File: src/rtl/ksz_bus_ctrl_if.sv
// rtl/ksz_bus_ctrl_if.sv - command and chip-pin signal bundle for the KSZ8851 host-bus controller
`timescale 1ns/1ps
interface ksz_bus_ctrl_if;
    logic [7:0]  offset;
    logic        length;
    logic        WR;
    logic [15:0] writeData;
    logic        NewCommand;
    logic [3:0]  state;
    logic [15:0] readData;
    logic        readValid;
    logic        eth_csn;
    logic        eth_rdn;
    logic        eth_wrn;
    logic        eth_cmd;
    logic [15:0] sd_out;
    logic        sd_oe;
    logic [15:0] sd_in;

    modport slave (
        input  offset, length, WR, writeData, NewCommand, sd_in,
        output state, readData, readValid, eth_csn, eth_rdn, eth_wrn, eth_cmd, sd_out, sd_oe
    );

    modport master (
        output offset, length, WR, writeData, NewCommand, sd_in,
        input  state, readData, readValid, eth_csn, eth_rdn, eth_wrn, eth_cmd, sd_out, sd_oe
    );
endinterface

File: src/rtl/ksz_bus_ctrl.sv
// rtl/ksz_bus_ctrl.sv - KSZ8851 16-bit parallel host-bus responder (address + data cycles)
`timescale 1ns/1ps
module ksz_bus_ctrl #(
    parameter int          STROBE_CYCLES = 1,
    parameter logic [15:0] IDLE_SD       = 16'h0000
) (
    input  logic            clk40m,
    input  logic            reset,
    ksz_bus_ctrl_if.slave   bus
);
    localparam logic [3:0] S_ADDR0  = 4'd0;
    localparam logic [3:0] S_ADDR1  = 4'd1;
    localparam logic [3:0] S_ADDR2  = 4'd2;
    localparam logic [3:0] S_READ0  = 4'd3;
    localparam logic [3:0] S_READ1  = 4'd4;
    localparam logic [3:0] S_READ2  = 4'd5;
    localparam logic [3:0] S_WRITE0 = 4'd6;
    localparam logic [3:0] S_WRITE1 = 4'd7;
    localparam logic [3:0] S_WRITE2 = 4'd8;
    localparam logic [3:0] S_WAIT   = 4'd9;

    localparam logic [1:0] STROBE_LAST = 2'(STROBE_CYCLES - 1);

    logic [3:0]  state_q, state_d;
    logic [1:0]  strobe_cnt_q, strobe_cnt_d;
    logic [7:0]  offset_q, offset_d;
    logic        length_q, length_d;
    logic        wr_q, wr_d;
    logic [15:0] wdata_q, wdata_d;
    logic [15:0] rdata_q, rdata_d;

    logic        csn, rdn, wrn, cmd, oe, rvalid;
    logic [15:0] sd;

    function automatic logic [15:0] cmd_word(input logic [7:0] off, input logic len);
        logic [3:0] be;
        if (len)
            be = off[1] ? 4'b1100 : 4'b0011;
        else
            be = 4'b0001 << off[1:0];
        return {4'b0000, be, off[7:2], 2'b00};
    endfunction

    always_ff @(posedge clk40m) begin
        if (reset) begin
            state_q      <= S_WAIT;
            strobe_cnt_q <= 2'd0;
            offset_q     <= 8'd0;
            length_q     <= 1'b0;
            wr_q         <= 1'b0;
            wdata_q      <= 16'd0;
            rdata_q      <= 16'd0;
        end else begin
            state_q      <= state_d;
            strobe_cnt_q <= strobe_cnt_d;
            offset_q     <= offset_d;
            length_q     <= length_d;
            wr_q         <= wr_d;
            wdata_q      <= wdata_d;
            rdata_q      <= rdata_d;
        end
    end

    // Command parameters are taken on the edge leaving Addr0, write data on the edge leaving Addr2,
    // so sequencers may still update them while those states are active.
    always_comb begin
        state_d      = state_q;
        strobe_cnt_d = 2'd0;
        offset_d     = offset_q;
        length_d     = length_q;
        wr_d         = wr_q;
        wdata_d      = wdata_q;
        rdata_d      = rdata_q;
        case (state_q)
            S_WAIT:   if (bus.NewCommand) state_d = S_ADDR0;
            S_ADDR0: begin
                state_d  = S_ADDR1;
                offset_d = bus.offset;
                length_d = bus.length;
                wr_d     = bus.WR;
            end
            S_ADDR1:  state_d = S_ADDR2;
            S_ADDR2: begin
                state_d = wr_q ? S_WRITE0 : S_READ0;
                wdata_d = bus.writeData;
            end
            S_READ0, S_WRITE0: begin
                if (strobe_cnt_q == STROBE_LAST)
                    state_d = (state_q == S_READ0) ? S_READ1 : S_WRITE1;
                else
                    strobe_cnt_d = strobe_cnt_q + 2'd1;
            end
            S_READ1: begin
                state_d = S_READ2;
                rdata_d = bus.sd_in;
            end
            S_WRITE1: state_d = S_WRITE2;
            S_READ2, S_WRITE2: state_d = bus.NewCommand ? S_ADDR0 : S_WAIT;
            default:  state_d = S_WAIT;
        endcase
    end

    always_comb begin
        csn    = 1'b1;
        rdn    = 1'b1;
        wrn    = 1'b1;
        cmd    = 1'b0;
        oe     = 1'b0;
        rvalid = 1'b0;
        sd     = IDLE_SD;
        case (state_q)
            S_ADDR0: begin
                csn = 1'b0;
                cmd = 1'b1;
                oe  = 1'b1;
                sd  = cmd_word(bus.offset, bus.length);
            end
            S_ADDR1: begin
                csn = 1'b0;
                cmd = 1'b1;
                oe  = 1'b1;
                wrn = 1'b0;
                sd  = cmd_word(offset_q, length_q);
            end
            S_ADDR2: begin
                csn = 1'b0;
                cmd = 1'b1;
                oe  = 1'b1;
                sd  = cmd_word(offset_q, length_q);
            end
            S_READ0, S_READ1: begin
                csn = 1'b0;
                rdn = 1'b0;
            end
            S_READ2:  rvalid = 1'b1;
            S_WRITE0, S_WRITE1: begin
                csn = 1'b0;
                wrn = 1'b0;
                oe  = 1'b1;
                sd  = wdata_q;
            end
            S_WRITE2: begin
                oe = 1'b1;
                sd = wdata_q;
            end
            default: ;
        endcase
    end

    assign bus.state     = state_q;
    assign bus.readData  = rdata_q;
    assign bus.readValid = rvalid;
    assign bus.eth_csn   = csn;
    assign bus.eth_rdn   = rdn;
    assign bus.eth_wrn   = wrn;
    assign bus.eth_cmd   = cmd;
    assign bus.sd_out    = sd;
    assign bus.sd_oe     = oe;
endmodule

File: src/flat_wrapper.sv
// flat-port wrapper written by rule: the top's interface ports become plain ports
module ksz_bus_ctrl_flat 
#(
    parameter int          STROBE_CYCLES = 1,
    parameter logic [15:0] IDLE_SD       = 16'h0000
)
  (clk40m, reset, bus_offset, bus_length, bus_WR, bus_writeData, bus_NewCommand, bus_sd_in, bus_state, bus_readData, bus_readValid, bus_eth_csn, bus_eth_rdn, bus_eth_wrn, bus_eth_cmd, bus_sd_out, bus_sd_oe);
  ksz_bus_ctrl_if bus_i ();
  input  logic clk40m;
  input  logic reset;
  input wire logic [$bits(bus_i.offset)-1:0] bus_offset;
  input wire logic [$bits(bus_i.length)-1:0] bus_length;
  input wire logic [$bits(bus_i.WR)-1:0] bus_WR;
  input wire logic [$bits(bus_i.writeData)-1:0] bus_writeData;
  input wire logic [$bits(bus_i.NewCommand)-1:0] bus_NewCommand;
  input wire logic [$bits(bus_i.sd_in)-1:0] bus_sd_in;
  output wire logic [$bits(bus_i.state)-1:0] bus_state;
  output wire logic [$bits(bus_i.readData)-1:0] bus_readData;
  output wire logic [$bits(bus_i.readValid)-1:0] bus_readValid;
  output wire logic [$bits(bus_i.eth_csn)-1:0] bus_eth_csn;
  output wire logic [$bits(bus_i.eth_rdn)-1:0] bus_eth_rdn;
  output wire logic [$bits(bus_i.eth_wrn)-1:0] bus_eth_wrn;
  output wire logic [$bits(bus_i.eth_cmd)-1:0] bus_eth_cmd;
  output wire logic [$bits(bus_i.sd_out)-1:0] bus_sd_out;
  output wire logic [$bits(bus_i.sd_oe)-1:0] bus_sd_oe;
  assign bus_i.offset = bus_offset;
  assign bus_i.length = bus_length;
  assign bus_i.WR = bus_WR;
  assign bus_i.writeData = bus_writeData;
  assign bus_i.NewCommand = bus_NewCommand;
  assign bus_i.sd_in = bus_sd_in;
  assign bus_state = bus_i.state;
  assign bus_readData = bus_i.readData;
  assign bus_readValid = bus_i.readValid;
  assign bus_eth_csn = bus_i.eth_csn;
  assign bus_eth_rdn = bus_i.eth_rdn;
  assign bus_eth_wrn = bus_i.eth_wrn;
  assign bus_eth_cmd = bus_i.eth_cmd;
  assign bus_sd_out = bus_i.sd_out;
  assign bus_sd_oe = bus_i.sd_oe;
  ksz_bus_ctrl #(.STROBE_CYCLES(STROBE_CYCLES), .IDLE_SD(IDLE_SD)) u_core (.clk40m(clk40m), .reset(reset), .bus(bus_i));
endmodule
File: config.mk
export PLATFORM = ihp-sg13g2
export DESIGN_NAME = ksz_bus_ctrl_flat
export DESIGN_NICKNAME = d
export VERILOG_FILES = /design/src/rtl/ksz_bus_ctrl_if.sv /design/src/rtl/ksz_bus_ctrl.sv /design/src/flat_wrapper.sv
export SDC_FILE = /design/constraint.sdc
export NUM_CORES = 1
export LEC_CHECK = 0
export ABC_CLOCK_PERIOD_IN_PS = 1140
export BUFFER_PORTS_ARGS = -buffer_cell sg13g2_buf_4
export CAP_MARGIN = 20
export CELL_PAD_IN_SITES_DETAIL_PLACEMENT = 2
export CELL_PAD_IN_SITES_GLOBAL_PLACEMENT = 2
export CORE_ASPECT_RATIO = 1.5
export CORE_MARGIN = 25
export CORE_UTILIZATION = 33
export DETAILED_ROUTE_END_ITERATION = 6
export GPL_TIMING_DRIVEN = 0
export PLACE_DENSITY = 0.79
export SLEW_MARGIN = 10
export SYNTH_ARGS = -nofsm -noshare
export SYNTH_HDL_FRONTEND = slang
export SYNTH_SLANG_ARGS = --single-unit
File: constraint.sdc
create_clock -name clk40m -period 1.14 [get_ports clk40m]
set_input_delay 0.114 -clock clk40m [delete_from_list [all_inputs] [get_ports clk40m]]
set_output_delay 0.114 -clock clk40m [all_outputs]
set_load 0.1 [all_outputs]
# Word-level counts from Yosys, hierarchy flattened
# Index checks and enable logic that the tools add are counted.
# totals
reg_bits	48
in_bits	45
output_inout_bits	42
word_cells	52
# classes
addsub	1
n_eq_ne	11
shifts	2
n_mux	17
bitwise	1
n_reduce_logical	13
# ops
cell	count
one-hot mux 16 bit (3 select lines)	1
one-hot mux 4 bit (8 select lines)	1
two-way mux 4 bit	7
equality test 4 x 3 -> 1 bit, second input constant	4
OR reduction 3 bit	4
equality test 4 x 2 -> 1 bit, second input constant	2
equality test 4 bit, second input constant	2
OR reduction 2 bit	4
left shift 1 x 2 -> 4 bit, first input constant	2
OR reduction 7 bit	1
two-way mux 1 bit	6
OR reduction 6 bit	1
equality test 4 x 1 -> 1 bit, second input constant	1
zero test 4 bit	1
two-way mux 3 bit	1
adder 2 x 1 -> 2 bit, second input constant	1
zero test 2 bit	1
two-way mux 2 bit	1
!= test 2 x 1 -> 1 bit, second input constant	1
!= test 2 bit, second input constant	1
AND reduction 2 bit	1
inverter 1 bit	1

# Longest topological paths before layout
# Gate-level depths: netlist of run 1.
# logic_depth
word_depth	4
ltp_mapped	7
ltp_nobuf	4

# Least setup slack after synthesis of run 1
# OpenSTA, ideal clock, no wires.
# synth_timing
kind	flip-flop to output port
start	reg u_core.state_q[0] (netlist: u_core.bus.state[0])
end	out bus_sd_oe
arrival_time_ns	2.291
required_time_ns	1.026
slack_ns	-1.265
path_stages_with_launch	6
path_buffers	2
cell_sequence	dfrbpq_1 > buf_16 > buf_1 > and2_1 > nor3_1 > or2_1
# synth_between
elab_chain_cells	3
word_cells_on_any_way	8
cone_classes	eq/ne (5); mux (1); reduce/logical (2)
# synth_rtl
item	line_no	source
start: declaration	ksz_bus_ctrl.sv:24	logic [3:0] state_q, state_d;
start signal: assignment	ksz_bus_ctrl.sv:54	state_q <= state_d;
equality test 4 x 3 -> 1 bit, or another cell as far along	ksz_bus_ctrl.sv:111	case (state_q)
OR reduction 6 bit (no source line) *	n/a	
two-way mux 1 bit *	ksz_bus_ctrl.sv:111	
end: declaration	flat_wrapper.sv:25	output wire logic [$bits(bus_i.sd_oe)-1:0] bus_sd_oe;
# Mark *: on every way between the ends. The rest lies on a longest branch, timed or not.

# Worst setup path in the final report of run 1
# layout_timing
start	reg u_core.state_q[0] (netlist: u_core.bus.state[0])
end	out bus_sd_out[1]
# layout_between
elab_chain_cells	3
word_cells_on_any_way	9
cone_classes	eq/ne (5); mux (1); reduce/logical (3)
# layout_rtl
item	line_no	source
equality test 4 x 3 -> 1 bit, or another cell as far along	ksz_bus_ctrl.sv:111	
OR reduction 3 bit (no source line) or OR reduction 2 bit (tied branches)	n/a	
one-hot mux 16 bit (3 select lines) *	ksz_bus_ctrl.sv:111	
end: declaration	flat_wrapper.sv:24	output wire logic [$bits(bus_i.sd_out)-1:0] bus_sd_out;
# Marked as above.

==> results_dict.tcl, run 1 <==
set metrics [dict create \
    finalWirelength_mm 15.2 \
    pwr-share-comb 0.206 \
    viasPerCell 5.24 \
    drt-initial-drc-count 123 \
    final-instance-count-excl-fill 497 \
    relSlewSlack 0.898 \
    critPathMaxStageDelay_ns 0.20 \
    nFillCells 802 \
    route.vias.total 2606 \
    fmaxAchievable_mhz 736 \
    drv_fanout 0 \
    rows 38 \
    ios 87 \
    grt_pass1_wl_mm 21.6 \
    dr.pass1.iters 4 \
    setup_viol 26 \
    clock_skew_ns 0.00325 \
    diodes 0 \
    avgSynthCellArea_um2 16.0 \
    endpoint_kind "output pin" \
    crit_required_ns 1.03 \
    area_growth_pct 70.4 \
    ant_nets 0 \
    pre_cts_slack_ns -0.518 \
    status "finished with violations" \
    dieArea_um2 28700 \
    syn_area_um2 4640 \
    yosysSeqAreaShare 0.507 \
    clkPwrFrac 0.253 \
    vdd_drop_max_uv 12900 \
    grt_max_degree 9 \
    clock_latency_ns 0.18 \
    critPathMaxFanout 6 \
    cp_cell_sequence "buf_16 -> or2_1 -> o21ai_1 -> buf_4 -> buf_8 -> buf_1 -> buf_8 -> and2_2 -> buf_16" \
    p_int_mw 3.40 \
    overflow 0 \
    hpwl_mm 10.9 \
    hold_path.class "input port to flip-flop" \
    final_cell_mix "buf_4 (70), nand2_1 (64), tiehi (48)" \
    hold_viol 0 \
    mostFrequentLayoutCell "buf_4" \
    power.density_nw_per_um2 546 \
    crit_type "flip-flop to output pin" \
    p_seq_frac 0.541 \
    cts.clk_slew.worst_paths_ns 0.03 \
    drive_gt1_frac 0.423 \
    cts_hold_buf 0 \
    period_needed_ns 1.36 \
    clockBufferDepth 2 \
    track_usage 0.0700 \
    coreArea_um2 13800 \
    port_buffers 86 \
    initial_core_util 0.336 \
    critPathSlowestCell "dfrbpq_2" \
    violations "setup timing" \
    cts_tree "built" \
    cp.arrival_ns 1.25 \
    antenna_found_initial 0 \
    synth_cells 290 \
    drv_cap 0 \
    wl_per_cell_um 30.7 \
    place.gp.congestion 0.525 \
    clock-sinks 48 \
    p_leak_nw 441 \
    p_sw_frac 0.212 \
    nNetsFinal 537 \
    die_y_um 195 \
    ys_ff_latch 48 \
    post-route-period-util 1.19 \
    die_w_um 147 \
    yosys_warnings 1 \
    startpoint_type "flip-flop" \
    worstMarginPinSlew_ns 0.255 \
    tap-cell-count 0 \
    final_core_util 0.573 \
    dp_cells 442 \
    drv_slew 0 \
    drc 0 \
    root_buffer "buf_8" \
    grt_setup_unrepaired "yes" \
    synth_cell_type_count 31 \
    cts_buffers 9 \
    cts_htree_levels 3 \
    grt_pass1_vias 2853 \
    layout_setup_ws_ns -0.220 \
    p_switching_mw 0.916 \
]
[power groups by stage]
stage	clock network, mW	registers (mW)	logic [mW]
after floorplan	0	2.39	0.348
after global placement	0	2.35	0.592
after detailed placement	0	2.36	0.618
after CTS	1.12	2.34	0.796
after global routing	1.19	2.34	0.938
final	1.09	2.34	0.891
[timing repair]
| action | in CTS | in global routing |
|---|---|---|
| pin swaps | 14 | 22 |
| endpoints found under the setup margin | 70 | 52 |
| resized for setup | 80 | 46 |
| gates cloned | 0 | 0 |
| setup buffers | 23 | 22 |
[Yosys cell counts, drive strengths merged]
master  count  area, µm²
nand3       2       18.1
nor2b       1       12.7
a21oi      48        490
buf        22        299
nand3b      3       38.1
o21ai      12        109
a22oi      10        108
nor4        3       54.4
nand2      95        726
dfrbpq     48       2350
nand2b      5       45.4
a21o        4       50.8
nor2        5       36.3
nand4       1       10.9
inv         7       43.5
xnor2       1       14.5
xor2        1       14.5
nor3        4       43.5
or2         5       45.4
tiehi       1       7.26
and2       10       90.7
or4         2       29.0
[per-layer routing]
layer | wire, µm | GRT usage | vias up
Metal3 | 6000 | 0.0965 | 14
Metal5 | 0 | 0 | -
Metal1 | - | - | 1365
Metal2 | 9190 | 0.195 | 1227
Metal4 | 51 | 0 | 0
[final timing paths]
path / start / endpoint / slack, ns / cells past startpoint
worst min-delay path: bus_writeData[10] / u_core.wdata_q[10]$_SDFFE_PP0P_ / 0.10 / 3
worst max-delay path: u_core.bus.state[0]$_SDFFE_PP1P_ / bus_sd_out[1] / -0.22 / 9
worst min register to register: u_core.strobe_cnt_q[1]$_SDFF_PP0_ / u_core.strobe_cnt_q[1]$_SDFF_PP0_ / 0.27 / 1
worst max register to register: u_core.bus.state[3]$_SDFFE_PP1P_ / u_core.bus.state[0]$_SDFFE_PP1P_ / -0.02 / 9
[final cells by class]
type                       instances  area (µm²)  share of cell area
inverter                           7        43.5             0.00551
clock buffer                      16         263              0.0333
tie                               48         348              0.0441
timing repair buffer             149        2490               0.315
multi-input combinational        212        2120               0.268
sequential                        48        2360               0.298
buffer                            17         285              0.0360
[registers in the layout, indices dropped and copies added, names as in the netlist]
| signal | cells |
|---|---|
| u_core.bus.readData | 16 |
| u_core.bus.state | 4 |
| u_core.length_q | 1 |
| u_core.offset_q | 8 |
| u_core.strobe_cnt_q | 2 |
| u_core.wdata_q | 16 |
| u_core.wr_q | 1 |
[worst max-delay path: cells and delay by family, from the launching register on]
kind,cells,cell delay (ns)
buffers and inverters,6,0.54
and+or+nand+nor,2,0.22
DFF,1,0.20
AOI/OAI and AO/OA,1,0.10
[stage by stage]
step | power, mW | TNS (ns) | hold WS [ns] | area (µm²)
2_1_floorplan | 2.74 | -4.34 | 0.213 | 5060
3_3_place_gp | 2.95 | -0.368 | 0.252 | 6310
3_5_place_dp | 2.97 | -17.05 | 0.260 | 6440
4_1_cts | 4.25 | -3.89 | 0.0876 | 7450
5_1_grt | 4.46 | -6.64 | 0.0892 | 7910
6_report | 4.32 | -3.27 | 0.103 | 7910
[kinds of logic (layout without fill, tap and decap cells)]
logic type	Yosys count	after routing	share of synthesized area
AOI/OAI and AO/OA	74	74	0.163
other	1	48	0.00156
DFF	48	48	0.507
xor gates and xnor gates	2	2	0.00626
buffers and inverters	29	189	0.0739
and+or+nand+nor	136	136	0.248
No activity file was read; power rests on OpenSTA's default activity.
==> run 2, diff against run 1 <==
CORE_UTILIZATION = 34   (was 33)
CTS_BUF_LIST = sg13g2_buf_4   (was default)
PLACE_DENSITY = 0.81   (was 0.79)
RECOVER_POWER = 100   (was default)
==> results_dict.tcl, run 2 (same netlist as run 1, synthesis figures left out) <==
set metrics [dict create \
    status "finished with violations" \
    violations "setup timing" \
    p_leak_nw 405 \
    coreArea_um2 13200 \
    finalWirelength_mm 16.2 \
    wl_per_cell_um 32.2 \
    endpoint_kind "output pin" \
    hold_path.class "input port to flip-flop" \
    p_total_mw 3.93 \
    drv_fanout 0 \
    grt_pass1_wl_mm 21.5 \
    clockBufferDepth 2 \
    clock_latency_ns 0.24 \
    final_core_util 0.583 \
    critPathSlowestCell "dfrbpq_2" \
    setup_viol 22 \
    dp_cells 442 \
    die_y_um 193 \
    fmaxAchievable_mhz 664 \
    cp.arrival_ns 1.39 \
    drt-initial-drc-count 80 \
    antenna_found_initial 0 \
    grt_pass1_vias 2799 \
    mostFrequentLayoutCell "buf_4" \
    final-instance-count-excl-fill 505 \
    post-route-period-util 1.32 \
    initial_core_util 0.351 \
    layout_setup_ws_ns -0.366 \
    port_buffers 86 \
    period_needed_ns 1.51 \
    root_buffer "buf_4" \
    area_growth_pct 66.2 \
    viasPerCell 5.33 \
    dieArea_um2 28100 \
    drv_cap 0 \
    hpwl_mm 10.9 \
    crit_type "flip-flop to output pin" \
    vdd_drop_max_uv 7070 \
    cts_tree "built" \
    route.vias.total 2691 \
    startpoint_type "flip-flop" \
    clock_skew_ns 0.00803 \
    drc 0 \
    path_buf_inv 5 \
    ant_nets 0 \
    path_delay_family "buffers and inverters" \
    critPathMaxFanout 7 \
    track_usage 0.0712 \
    hold_viol 0 \
    dr.pass1.iters 4 \
    relSlewSlack 0.818 \
    drive_gt1_frac 0.384 \
    nNetsFinal 546 \
    tap-cell-count 0 \
    final_cell_mix "buf_4 (64), buf_1 (62), nand2_1 (59)" \
    drv_slew 0 \
    cts_buffers 9 \
    power.density_nw_per_um2 509 \
    diodes 0 \
    clock-sinks 48 \
    crit_required_ns 1.03 \
    worstMarginPinSlew_ns 0.457 \
    grt_max_degree 9 \
    cts_htree_levels 3 \
    grt_setup_unrepaired "yes" \
    place.gp.congestion 0.522 \
    die_w_um 145 \
    critPathMaxStageDelay_ns 0.21 \
    ios 87 \
    cp_cell_sequence "buf_16 -> nand2b_1 -> o21ai_1 -> buf_4 -> buf_8 -> buf_16 -> a22oi_1 -> o21ai_1 -> buf_8" \
    overflow 0 \
    timing.setup.tns_ns -6.03 \
    cts.clk_slew.worst_paths_ns 0.05 \
    rows 37 \
]
==> run 2: final timing paths <==
check / start / to / slack [ns] / cells after the start
hold / removal: bus_sd_in[8] / u_core.bus.readData[8]$_SDFFE_PP0P_ / 0.03 / 3
setup / recovery: u_core.bus.state[1]$_SDFFE_PP0P_ / bus_sd_out[10] / -0.37 / 9
hold reg to reg: u_core.strobe_cnt_q[0]$_SDFF_PP0_ / u_core.strobe_cnt_q[0]$_SDFF_PP0_ / 0.29 / 1
setup reg to reg: u_core.bus.state[1]$_SDFFE_PP0P_ / u_core.bus.state[2]$_SDFFE_PP0P_ / 0 / 9
==> run 2: stage by stage <==
step	hold WS [ns]	area, µm²	worst slack (ns)
after detailed placement	0.271	6440	-0.493
after global placement	0.253	6310	-0.0947
after global routing	0.00479	7710	-0.476
after CTS	0.0196	7420	-0.277
final	0.0306	7710	-0.366
after floorplan	0.213	5060	-0.560
==> run 2: report_power, final <==
group          switching, mW  internal [mW]  total (mW)
combinational          0.455          0.408       0.863
sequential            0.0217           2.30        2.33
clock                  0.428          0.308       0.736
==> run 2: metal layers <==
layer,track usage,vias to the layer above,share of wire,wire (µm)
Metal5,0,-,0,0
Metal4,0,0,0.0097,157
Metal3,0.0981,24,0.38,6210
Metal2,0.200,1286,0.61,9870
Metal1,-,1381,-,-
==> run 2: layout make-up <==
type	instances	area (µm²)
buffer	18	272
clock buffer	9	131
clock inverter	6	32.7
fill	804	5520
inverter	7	43.5
multi-input combinational	212	2100
sequential	48	2360
tie	48	348
timing repair buffer	157	2420
==> run 2: timing repair <==
item / in CTS / in global routing
hold buffers: 0 / 1
setup buffers: 29 / 25
endpoints found under the hold margin: 0 / 1
pin swaps: 20 / 16
gates resized for setup: 88 / 37
setup endpoints to repair: 70 / 56
==> run 2: worst reg2reg max path: stages (launching register included) <==
cell and delay (ns):
dfrbpq_2 0.21, buf_16 0.08, buf_2 0.09, nor2b_2 0.12, buf_2 0.10, nand3_1 0.13, buf_2 0.13, buf_1 0.07
a21oi_1 0.07, nor4_1 0.04
==> run 3, diff against run 2 <==
CORE_ASPECT_RATIO = 1.2   (was 1.5)
==> results_dict.tcl, run 3 (same netlist as run 1, synthesis figures left out) <==
set metrics [dict create \
    crit_type "flip-flop to output pin" \
    grt_pass1_wl_mm 22.6 \
    port_buffers 86 \
    crit_start "u_core.bus.state[2]$_SDFFE_PP0P_" \
    violations "setup timing" \
    status "finished with violations" \
    clock_skew_ns 0.00894 \
    setup_viol 53 \
    viasPerCell 5.36 \
    ant_nets 0 \
    layout_setup_ws_ns -0.350 \
    route.vias.total 2637 \
    p_int_mw 2.97 \
    p_total_mw 3.86 \
    grt_pass1_vias 2879 \
    place.gp.congestion 0.513 \
    die_w_um 157 \
    cp.arrival_ns 1.38 \
    power.density_nw_per_um2 523 \
    cts.clk_slew.worst_paths_ns 0.05 \
    p_sw_frac 0.231 \
    rows 33 \
    vdd_drop_max_uv 6130 \
    hp-start "bus_sd_in[13]" \
    endpoint_kind "output pin" \
    dieArea_um2 27900 \
    clock-sinks 48 \
    die_y_um 178 \
    drv_cap 0 \
    drc 0 \
    hold_depth 3 \
    track_usage 0.0766 \
    cts_buffers 9 \
    grt_max_degree 9 \
    hpwl_mm 10.7 \
    grt_setup_unrepaired "yes" \
    hold_viol 0 \
    p_leak_nw 421 \
    fmaxAchievable_mhz 671 \
    tap-cell-count 0 \
    period_needed_ns 1.49 \
    dp_cells 442 \
    area_growth_pct 59.2 \
    relSlewSlack 0.822 \
    p_seq_frac 0.601 \
    r2r_cells 10 \
    wl_per_cell_um 31.6 \
    drv_fanout 0 \
    final-instance-count-excl-fill 492 \
    root_buffer "buf_4" \
    clockBufferDepth 2 \
    hold_path.class "input port to flip-flop" \
    antenna_found_initial 0 \
    mostFrequentLayoutCell "nand2_1" \
    cts_htree_levels 3 \
    finalWirelength_mm 15.5 \
    overflow 0 \
    critPathMaxFanout 6 \
    crit_required_ns 1.03 \
    clock_latency_ns 0.24 \
    startpoint_type "flip-flop" \
    cts_hold_buf 0 \
    cts_tree "built" \
    final_cell_mix "nand2_1 (68), buf_4 (62), buf_1 (52)" \
    clkPwrFrac 0.192 \
    dr.pass1.iters 4 \
    p_switching_mw 0.891 \
    whs_ns 0.0323 \
    drv_slew 0 \
    nNetsFinal 532 \
    rr_startpoint "u_core.bus.state[0]$_SDFFE_PP1P_" \
    diodes 0 \
    post-route-period-util 1.31 \
    drive_gt1_frac 0.362 \
    pwr-share-comb 0.208 \
    drt-initial-drc-count 183 \
    ios 87 \
    worstMarginPinSlew_ns 0.447 \
    initial_core_util 0.351 \
    coreArea_um2 13200 \
]
run 3: cell types whose count changed in the layout (fill, tap and decap cells not counted), sizes merged:
cell	change
buf	-13
dlygate4sd3	-1
inv	+1
run 3: layout make-up:
class,instances,area (µm²)
plain buffers,19,272
inverters,7,43.5
fillers,825,5850
clock inverters,7,38.1
tie cells,48,348
flip-flops and latches,48,2360
multi-input cells,212,2050
clock buffers,9,131
repair buffers,142,2140
run 3: repair_timing:
item                                    CTS  global route
pin swaps                                12             9
setup buffers                            26            11
gates resized for setup                  85            12
endpoints found under the setup margin   70            65
run 3: final timing paths:
| path | endpoint | slack (ns) |
|---|---|---|
| max | bus_sd_out[10] | -0.35 |
| min | u_core.bus.readData[13]$_SDFFE_PP0P_ | 0.03 |
| max reg2reg | u_core.wdata_q[10]$_SDFFE_PP0P_ | -0.16 |
| min reg2reg | u_core.wdata_q[13]$_SDFFE_PP0P_ | 0.30 |
run 3: layer usage:
metal,track usage,vias up,wire (µm)
Metal1,-,1355,-
Metal2,0.216,1240,9310
Metal3,0.103,42,5880
Metal4,0,0,350
Metal5,0,-,0
run 3: critical path: stages, from the launching register on:
cell and delay, ns:
dfrbpq_2 0.22, buf_8 0.09, or2_1 0.10, o21ai_1 0.12, buf_4 0.13, buf_8 0.08
buf_16 0.07, a22oi_1 0.09, o21ai_1 0.08, buf_8 0.14
run 3: power by group through the flow:
stage	Combinational, mW	Clock, mW	Sequential [mW]
5_1_grt	0.849	0.833	2.32
2_1_floorplan	0.348	0	2.39
6_report	0.803	0.740	2.32
4_1_cts	0.763	0.746	2.32
3_3_place_gp	0.593	0	2.35
3_5_place_dp	0.619	0	2.35
run 3: stage by stage:
step                 util  cell area, µm²  setup WS, ns  TNS [ns]
finish              0.558            7390        -0.350     -7.97
global route        0.558            7390        -0.454    -12.20
CTS                 0.558            7380        -0.290     -5.73
detailed placement  0.487            6440        -0.484    -18.66
global placement    0.477            6310        -0.126    -0.889
floorplan               -            5060        -0.560     -4.34
